$ cat src/rtl/tetris_cmd_pkg.sv
// Shared encodings for the game command scheduler: command codes, FSM states,
// pending-request bit layout and the fixed arbitration priority.
package tetris_cmd_pkg;

  localparam logic [2:0] CMD_NONE      = 3'd0;
  localparam logic [2:0] CMD_LEFT      = 3'd1;
  localparam logic [2:0] CMD_RIGHT     = 3'd2;
  localparam logic [2:0] CMD_ROTATE    = 3'd3;
  localparam logic [2:0] CMD_SOFT_DROP = 3'd4;
  localparam logic [2:0] CMD_GRAVITY   = 3'd5;

  typedef enum logic [1:0] {
    ST_WAIT_START = 2'd0,
    ST_RUN        = 2'd1,
    ST_OVER       = 2'd2
  } sched_state_e;

  // Pending bits 0..3 line up with the key vector {down, up, right, left}.
  localparam int PB_LEFT    = 0;
  localparam int PB_RIGHT   = 1;
  localparam int PB_ROTATE  = 2;
  localparam int PB_DROP    = 3;
  localparam int PB_GRAVITY = 4;
  localparam int NUM_PEND   = 5;

  typedef logic [NUM_PEND-1:0] pend_t;

  // Keys that may auto-repeat: LEFT, RIGHT, SOFT_DROP (never ROTATE).
  localparam logic [3:0] REPEAT_KEYS = 4'b1011;

  // Priority: GRAVITY > ROTATE > LEFT > RIGHT > SOFT_DROP.
  function automatic logic [2:0] pick_cmd(input pend_t p);
    if (p[PB_GRAVITY])     return CMD_GRAVITY;
    else if (p[PB_ROTATE]) return CMD_ROTATE;
    else if (p[PB_LEFT])   return CMD_LEFT;
    else if (p[PB_RIGHT])  return CMD_RIGHT;
    else if (p[PB_DROP])   return CMD_SOFT_DROP;
    else                   return CMD_NONE;
  endfunction

  function automatic pend_t cmd_mask(input logic [2:0] code);
    pend_t m;
    m = '0;
    case (code)
      CMD_LEFT:      m[PB_LEFT]    = 1'b1;
      CMD_RIGHT:     m[PB_RIGHT]   = 1'b1;
      CMD_ROTATE:    m[PB_ROTATE]  = 1'b1;
      CMD_SOFT_DROP: m[PB_DROP]    = 1'b1;
      CMD_GRAVITY:   m[PB_GRAVITY] = 1'b1;
      default:       m = '0;
    endcase
    return m;
  endfunction

endpackage

$ cat src/rtl/gravity_timer.sv
// Level-dependent gravity down-counter; emits a one-cycle tick when it
// reaches zero and reloads with the period computed at that moment.
module gravity_timer #(
  parameter logic [31:0] TICK_BASE = 32'd50000000,
  parameter logic [31:0] TICK_STEP = 32'd2500000,
  parameter logic [31:0] TICK_MIN  = 32'd5000000
) (
  input  logic       clk,
  input  logic       rst,
  input  logic       enable,
  input  logic       load,
  input  logic [3:0] level,
  output logic       tick
);

  logic [31:0] product;
  logic [31:0] period;
  logic [31:0] cnt_q, cnt_d;

  always_comb begin
    product = {28'd0, level} * TICK_STEP;
    // The first term guards the subtraction below against wrap-around.
    if ((product > TICK_BASE) || ((TICK_BASE - product) < TICK_MIN)) begin
      period = TICK_MIN;
    end else begin
      period = TICK_BASE - product;
    end

    tick  = enable && (cnt_q == '0);
    cnt_d = cnt_q;
    if (load || tick) begin
      cnt_d = period - 32'd1;
    end else if (enable) begin
      cnt_d = cnt_q - 32'd1;
    end
  end

  always_ff @(posedge clk) begin
    if (rst) begin
      cnt_q <= '0;
    end else begin
      cnt_q <= cnt_d;
    end
  end

endmodule

$ cat src/rtl/game_cmd_scheduler.sv
// Merges key edges and gravity ticks into one prioritised command stream.
// Optional KEY_AUTOREPEAT_EN adds hold-to-repeat for LEFT/RIGHT/SOFT_DROP.
module game_cmd_scheduler
  import tetris_cmd_pkg::*;
#(
  parameter logic [31:0] TICK_BASE    = 32'd50000000,
  parameter logic [31:0] TICK_STEP    = 32'd2500000,
  parameter logic [31:0] TICK_MIN     = 32'd5000000
`ifdef KEY_AUTOREPEAT_EN
  ,
  parameter logic [31:0] REPEAT_DELAY = 32'd25000000,
  parameter logic [31:0] REPEAT_RATE  = 32'd5000000
`endif
) (
  input  logic       clk,
  input  logic       rst,
  input  logic       key_left,
  input  logic       key_right,
  input  logic       key_up,
  input  logic       key_down,
  input  logic [6:0] score,
  input  logic       fail,
  output logic       cmd_valid,
  output logic [2:0] cmd_code,
  input  logic       cmd_ready,
  output logic [1:0] state,
  output logic [7:0] drop_cnt
);

  sched_state_e state_q, state_d;
  logic [3:0]   key_vec, key_prev_q, key_edge, rep_req;
  pend_t        pend_q, pend_d, req, load_mask, drops;
  logic         valid_q, valid_d;
  logic [2:0]   code_q, code_d, win_code;
  logic [7:0]   drop_q, drop_d;
  logic [8:0]   drop_sum;
  logic         grav_en, grav_load, grav_tick;
  logic         unused_score_lsbs;

  assign key_vec           = {key_down, key_up, key_right, key_left};
  assign key_edge          = key_vec & ~key_prev_q;
  assign unused_score_lsbs = ^score[2:0];

  gravity_timer #(
    .TICK_BASE (TICK_BASE),
    .TICK_STEP (TICK_STEP),
    .TICK_MIN  (TICK_MIN)
  ) u_gravity (
    .clk    (clk),
    .rst    (rst),
    .enable (grav_en),
    .load   (grav_load),
    .level  (score[6:3]),
    .tick   (grav_tick)
  );

`ifdef KEY_AUTOREPEAT_EN
  logic [31:0] rep_q, rep_d;

  // One shared counter: any key change restarts the delay phase.
  always_comb begin
    rep_req = '0;
    if (key_vec != key_prev_q) begin
      rep_d = REPEAT_DELAY - 32'd1;
    end else if (rep_q == '0) begin
      rep_d   = REPEAT_RATE - 32'd1;
      rep_req = key_vec & key_prev_q & REPEAT_KEYS;
    end else begin
      rep_d = rep_q - 32'd1;
    end
  end

  always_ff @(posedge clk) begin
    if (rst) begin
      rep_q <= '0;
    end else begin
      rep_q <= rep_d;
    end
  end
`else
  assign rep_req = '0;
`endif

  // Handshake: a command transfers in any cycle with cmd_valid & cmd_ready;
  // while valid is high and ready low, cmd_code is held unchanged.
  always_comb begin
    state_d   = state_q;
    pend_d    = pend_q;
    valid_d   = valid_q;
    code_d    = code_q;
    drop_d    = drop_q;
    grav_en   = 1'b0;
    grav_load = 1'b0;
    req       = '0;
    load_mask = '0;
    drops     = '0;
    drop_sum  = {1'b0, drop_q};
    win_code  = pick_cmd(pend_q);

    case (state_q)
      ST_WAIT_START: begin
        if (|key_edge) begin
          state_d   = ST_RUN;
          grav_load = 1'b1;
        end
      end
      ST_RUN: begin
        if (fail) begin
          state_d = ST_OVER;
          pend_d  = '0;
          valid_d = 1'b0;
          code_d  = CMD_NONE;
        end else begin
          grav_en = 1'b1;
          req     = {grav_tick, key_edge | rep_req};
          if (!valid_q || cmd_ready) begin
            valid_d   = |pend_q;
            code_d    = win_code;
            load_mask = cmd_mask(win_code);
          end
          // A request landing on its own bit as it loads re-pends, not a drop.
          drops  = req & pend_q & ~load_mask;
          pend_d = (pend_q & ~load_mask) | req;
          for (int i = 0; i < NUM_PEND; i++) begin
            drop_sum = drop_sum + {8'd0, drops[i]};
          end
          drop_d = drop_sum[8] ? 8'hFF : drop_sum[7:0];
        end
      end
      ST_OVER: begin
        pend_d  = '0;
        valid_d = 1'b0;
        code_d  = CMD_NONE;
      end
      default: begin
        state_d = ST_WAIT_START;
        pend_d  = '0;
        valid_d = 1'b0;
        code_d  = CMD_NONE;
      end
    endcase
  end

  always_ff @(posedge clk) begin
    if (rst) begin
      state_q    <= ST_WAIT_START;
      pend_q     <= '0;
      key_prev_q <= '0;
      valid_q    <= 1'b0;
      code_q     <= CMD_NONE;
      drop_q     <= '0;
    end else begin
      state_q    <= state_d;
      pend_q     <= pend_d;
      key_prev_q <= key_vec;
      valid_q    <= valid_d;
      code_q     <= code_d;
      drop_q     <= drop_d;
    end
  end

  assign cmd_valid = valid_q;
  assign cmd_code  = code_q;
  assign state     = state_q;
  assign drop_cnt  = drop_q;

endmodule

$ cat config.mk
export PLATFORM = asap7
export DESIGN_NAME = game_cmd_scheduler
export DESIGN_NICKNAME = d
export VERILOG_FILES = /design/src/rtl/tetris_cmd_pkg.sv /design/src/rtl/gravity_timer.sv /design/src/rtl/game_cmd_scheduler.sv
export SDC_FILE = /design/constraint.sdc
export NUM_CORES = 1
export LEC_CHECK = 0
export ABC_AREA = 1
export ABC_CLOCK_PERIOD_IN_PS = 920
export BUFFER_PORTS_ARGS = -buffer_cell BUFx2_ASAP7_75t_R
export CAP_MARGIN = 20
export CORE_MARGIN = 1
export CORE_UTILIZATION = 40
export CORNER = BC
export DETAILED_ROUTE_END_ITERATION = 7
export SLEW_MARGIN = 20
export SYNTH_ARGS = -nofsm -noshare
export SYNTH_HDL_FRONTEND = slang
export SYNTH_SLANG_ARGS = --single-unit
$ cat constraint.sdc
# times in ps, capacitances in fF
create_clock -name clk -period 920 [get_ports clk]
set_input_delay 92 -clock clk [delete_from_list [all_inputs] [get_ports clk]]
set_output_delay 92 -clock clk [all_outputs]
set_load 2 [all_outputs]
==> results of run 1 <==
-- flip-flops by register name, indices dropped and copies added (netlist names) --
signal / flops
u_gravity.cnt_q: 32
drop_cnt: 8
pend_q: 5
state: 2
cmd_code: 3
key_prev_q: 4
cmd_valid: 1
-- power groups by stage --
stage | Clock [W] | Combinational, W | Sequential [W]
floorplan | 0 | 0.000128 | 0.000117
global placement | 0 | 0.000137 | 0.000118
detailed placement | 0 | 0.000139 | 0.000118
CTS | 0.0000639 | 0.000139 | 0.000114
global route | 0.0000660 | 0.000145 | 0.000115
finish | 0.0000623 | 0.000138 | 0.000114
-- Yosys cell counts, drive strengths merged (10+ instances only) --
library cell | number | area, um2
NAND2 | 90 | 8.46
INV | 74 | 3.35
NOR2 | 68 | 6.36
DFFHQN | 55 | 16.0
AO21 | 45 | 3.94
AND2 | 37 | 3.35
AOI21 | 33 | 3.85
OA21 | 29 | 2.96
OAI21 | 24 | 2.80
BUF | 19 | 1.68
XOR2 | 15 | 2.41
AND3 | 10 | 0.875
-- per-layer routing --
metal | part of all wire | track usage | up-vias
M1 | - | - | 1766
M2 | 0.42 | 0.152 | 2244
M3 | 0.50 | 0.137 | 116
M4 | 0.057 | 0.0161 | 14
M5 | 0.015 | 0.0154 | 0
M6 | 0 | 0 | 0
M7 | 0 | 0 | -
-- worst max path at each step --
stage | to | slack (ps) | cells past startpoint | start
floorplan | drop_cnt[5] | 543 | 13 | cmd_ready
global route | u_gravity.cnt_q[19] | 492 | 18 | fail
global placement | u_gravity.cnt_q[19] | 460 | 18 | fail
finish | u_gravity.cnt_q[19] | 507 | 18 | fail
CTS | u_gravity.cnt_q[19] | 507 | 18 | fail
detailed placement | u_gravity.cnt_q[19] | 463 | 18 | fail
-- through the flow --
| stage | area, um2 | util |
|---|---|---|
| 5_1_grt | 67.5 | 0.434 |
| 3_3_place_gp | 66.2 | 0.425 |
| 6_report | 67.5 | 0.434 |
| 4_1_cts | 67.5 | 0.434 |
| 3_5_place_dp | 66.4 | 0.427 |
| 2_1_floorplan | 63.3 | - |
-- cells by family after synthesis --
group           count (synthesis)
compound gates                143
flops                          55
simple gates                  231
buf+inv                        93
fa+ha+maj                       4
xor+xnor                       21
-- layout make-up --
class | instances | area, um2 | share of cell area
clock buffer | 7 | 1.02 | 0.0151
clock inverter | 1 | 0.117 | 0.00173
inverter | 74 | 3.35 | 0.0497
multi-input combinational | 399 | 42.2 | 0.625
sequential | 55 | 16.0 | 0.237
tap | 92 | 2.68 | 0.0397
timing repair buffer | 27 | 2.11 | 0.0313
-- critical path, stage by stage --
cell and delay (ps):
BUFx2 12, INVx2 6, NAND2x2 8, NOR2x2 25
NAND2x2 16, OAI21x1 54, BUFx3 47, NAND2x1 18
NAND2x1 21, NOR2x1 21, NAND2x2 21, NOR2x2 16
NAND3x2 20, INVx2 11, NAND2x2 11, NOR2x2 12
XNOR2x1 19, AOI21x1 9
-- layout by cell type, fill, tap and decap left out, drive strengths merged, types with 2 or more instances in the layout --
master / instances
AO32: 3
OA211: 2
AOI21: 33
OR3: 2
NAND3: 5
OA21: 29
OR2: 5
DFFHQN: 55
XNOR2: 6
NOR2: 68
AO21: 45
OR4: 6
AND3: 10
BUF: 34
FA: 3
AOI211: 2
OAI21: 24
AND2: 37
INV: 75
AND4: 2
XOR2: 15
NAND2: 90
AO22: 2
NOR3: 5
==> flow_summary.json, run 1 <==
{
  "cts_resized": 0,
  "syn_area_um2": 63.3,
  "drt-pass1-iter-count": 3,
  "pre_cts_ws_ps": 463,
  "num_rows": 46,
  "tightest_slew_ps": 197,
  "ys_seq_elements": 55,
  "cp-start-kind": "input pin",
  "outcome": "complete, no violations",
  "whs_path_depth": 1,
  "vias": 4140,
  "cellInternalPower_w": 0.000190,
  "rsz0062_at_grt": "false",
  "gp_congestion": 0.528,
  "comb_power_share": 0.440,
  "power_w": 0.000315,
  "cp.arrival_ps": 447,
  "swShare": 0.394,
  "core_area_um2": 156,
  "power_switching_w": 0.000124,
  "area_delta_synth_final_pct": 6.73,
  "grt.overflow.total": 0,
  "setup_viol": 0,
  "m4_wirelength_um": 62,
  "synth_comb_area_leader": "simple AND/OR/NAND/NOR gates",
  "skew_ps": 3.35,
  "reg2reg_depth": 16,
  "holdPathEnd": "drop_cnt[3]",
  "dieArea_um2": 212,
  "post-route-period-util": 0.449,
  "drt_iter0_markers": 57,
  "antenna_cells": 0,
  "route.m3.wl_um": 553,
  "ctsRootBufferMaster": "BUFx4",
  "io_buffers": 25,
  "clk_latency_ps": 46,
  "post-dp-hpwl_um": 813,
  "worst_ir_drop_vdd_v": 0.00106,
  "cts_tree": "built",
  "synth_xor_area_frac": 0.0535,
  "final-instance-count-excl-fill": 655,
  "synth_seq_area_share": 0.253,
  "whs_ps": 37.1,
  "cp-end-kind": "register",
  "synth_compound_area_frac": 0.241,
  "clk_path_buf_depth": 2,
  "synthFlopType": "DFFHQNx1",
  "syn_avg_cell_area_um2": 0.116,
  "synth_fa_ha_area_frac": 0.0118,
  "grt_pass1_vias": 4039,
  "relSlewSlack": 0.383,
  "nNetsFinal": 580,
  "r2r-end": "u_gravity.cnt_q[19]",
  "wl_per_cell_um": 1.67,
  "syn_inst": 547,
  "htree_levels": 2,
  "wirelength_m2_um": 463,
  "ys_warn_count": 1,
  "cts_setup_buffers": 0,
  "start_util": 0.407,
  "required_ps": 954,
  "clk_pin_slew_ps": 24,
  "power_frac_clock": 0.198,
  "clock-sinks": 55,
  "io_pins": 29,
  "r2r_slack_ps": 518,
  "hold_viol_final": 0,
  "criticalPathCategory": "in2reg",
  "hold_class": "reg2reg",
  "vias_per_cell": 6.32,
  "fillerInstances": 841,
  "path_max_fanout": 21,
  "layout_min_cycle_time_ps": 413,
  "leakagePower_nw": 42.9,
  "timing.rr.start": "state[1]",
  "synth_cell_types": 40,
  "die_x_um": 14.6,
  "ys_async_sr_fraction": 0,
  "grt_max_degree": 30,
  "routed_wl_um": 1100,
  "drv_slew": 0,
  "dpl.cell_count": 647,
  "synth_fp_nets": 565,
  "maxCapViolCount": 0,
  "grtUsageTotal": 0.0665,
  "cts_buffers": 5,
  "grt_pass1_wl_um": 1850,
  "antenna_left": 0,
  "die_y_um": 14.6,
  "ctsHoldBuffers": 0,
  "setup_tns_ps": 0,
  "setup_ws_ps": 507,
  "max_freq_ghz": 2.42,
  "yosys.area_share.simple": 0.361,
  "hold_start": "drop_cnt[3]",
  "drcViolationCount": 0,
  "layout-drive-gt1-share": 0.281,
  "power_frac_seq": 0.362,
  "power_density_nw_per_um2": 4660
}
Note: power is estimated with default switching activity, not from simulation.
==> run 2, diff against run 1 <==
- ABC_CLOCK_PERIOD_IN_PS: 920 -> 350
- clock period: 920 -> 350 ps (I/O delays scaled with it)
==> run 2 against run 1 <==
  * Non-clock buffer count is 27 higher
  * Critical path type is now reg2reg
  * Worst setup slack got worse by 500 ps
  * Sequential power rose to 2.6 times the previous value
  * Total power grew to 2.6 times the previous value
  * Utilization up 1.5 points
  * Wire length increased by 3.9%
  * Critical path depth down 3
  * Clock skew decreased by 0.051 ps
  * Hold slack worse by 33 ps
==> flow_summary.json, run 2 (same netlist as run 1, synthesis figures left out) <==
{
  "relSlewSlack": 0.476,
  "top_register": "u_gravity.cnt_q",
  "tightest_slew_ps": 168,
  "setup_tns_ps": 0,
  "outcome": "complete, no violations",
  "area_delta_synth_final_pct": 10.4,
  "clk_pin_slew_ps": 24,
  "final_common_cell": "NAND2x1",
  "grtUsageTotal": 0.0677,
  "cts_tree": "built",
  "io_buffers": 25,
  "routed_wl_um": 1140,
  "final_cell_mix": "NAND2x1 (80), INVx1 (66), NOR2x1 (61)",
  "cp-start-kind": "register",
  "crit_chain": "INVx2, OR4x1, AND2x2, AOI21x1, NAND2x1, FAx1, FAx1, INVx1, AND2x2, FAx1, INVx1, AO21x1, AND3x1, XOR2x2, AOI21x1",
  "layout_min_cycle_time_ps": 342,
  "grt_pass1_vias": 4157,
  "drcViolationCount": 0,
  "drt_iter0_markers": 52,
  "max_freq_ghz": 2.92,
  "worst_ir_drop_vdd_v": 0.00273,
  "final-instance-count-excl-fill": 682,
  "largest_reg_flops": 32,
  "use_m4": 0.0155,
  "path_max_fanout": 4,
  "layout-drive-gt1-share": 0.319,
  "grt.overflow.total": 0,
  "core_area_um2": 156,
  "cp-end-kind": "register",
  "cp_common_cell": "FAx1",
  "clock-sinks": 55,
  "slowest_delay_ps": 48,
  "drv_slew": 0,
  "ctsRootBufferMaster": "BUFx4",
  "vias_per_cell": 6.34,
  "grt_pass1_wl_um": 1890,
  "dieArea_um2": 212,
  "multi_input_area_um2": 42.3,
  "post-route-period-util": 0.978,
  "postLayoutCoreUtil": 0.449,
  "dpl.cell_count": 665,
  "vias": 4323,
  "post-dp-hpwl_um": 854,
  "final_area_um2": 69.9,
  "criticalPathCategory": "reg2reg",
  "hold_viol_final": 0,
  "htree_levels": 2,
  "leakagePower_nw": 45.0,
  "gp_congestion": 0.527,
  "globalRoutem3Util": 0.148,
  "r2r_slack_ps": 8,
  "setup_viol": 0,
  "power_density_nw_per_um2": 11500,
  "pre_cts_ws_ps": -3.72,
  "grt_max_degree": 30,
  "seq_area_um2": 16.1,
  "setup_ws_ps": 7.74,
  "hold_class": "in2reg",
  "skew_ps": 3.30,
  "use_m2": 0.147,
  "clk_path_buf_depth": 2,
  "cp_slowest_cell": "FAx1",
  "num_rows": 46,
  "fillerInstances": 826,
  "io_pins": 29,
  "cts_buffers": 5,
  "die_y_um": 14.6,
  "clk_latency_ps": 46,
  "antenna_cells": 0,
  "maxCapViolCount": 0,
  "die_x_um": 14.6,
  "cp.arrival_ps": 377,
  "required_ps": 385,
  "wl_per_cell_um": 1.67,
  "start_util": 0.407,
  "busiest_layer": "M3",
  "placed_area_um2": 67.9,
  "antenna_left": 0,
  "drt-pass1-iter-count": 3,
  "rsz0062_at_grt": "true",
  "nNetsFinal": 607
}
[run 2: per-layer routing]
layer  wire length, um  vias up  share of wire
M7                   0        -              0
M6                   0        0              0
M5                  16        0          0.014
M4                  51       14          0.045
M3                 592      104           0.52
M2                 479     2385           0.42
M1                   -     1820              -
[run 2: critical path: cells and delay by family (launching register included)]
family                     cells  cell delay, ps
DFF                            1              42
adders and majority gates      3             111
and+or+nand+nor                5              93
buffers and inverters          3              29
AOI/OAI and AO/OA              3              33
xor gates and xnor gates       1              21
[run 2: path summary, 6_finish.rpt]
check	from	cells after the start	end
max	pend_q[2]	15	drop_cnt[6]
min	key_right	2	key_prev_q[1]
max reg2reg	pend_q[2]	15	drop_cnt[6]
min reg2reg	drop_cnt[3]	1	drop_cnt[3]
[run 2: layout make-up]
cell class / instances / share of cell area
Tap cell: 92 / 0.0384
Sequential cell: 55 / 0.230
Multi-Input combinational cell: 399 / 0.606
Clock inverter: 2 / 0.00563
Inverter: 74 / 0.0482
Clock buffer: 6 / 0.00835
Timing Repair Buffer: 54 / 0.0639
[run 2: power breakdown]
group	internal (W)	total (W)	switching (W)
clock	0.0000429	0.000128	0.0000849
sequential	0.000275	0.000299	0.0000241
combinational	0.000155	0.000377	0.000222
[run 2: through the flow]
stage	hold WS [ps]	total power (W)
after floorplan	35.1	0.000643
after global placement	36.1	0.000676
after detailed placement	36.3	0.000679
after CTS	1.60	0.000803
after global routing	1.17	0.000834
final	3.96	0.000804
[run 2: timing repair]
action,CTS,global route
pin swaps,2,8
endpoints found under the setup margin,2,8
gates resized for setup,0,4
setup buffers,1,5
hold buffers,3,0
hold endpoints to repair,3,0
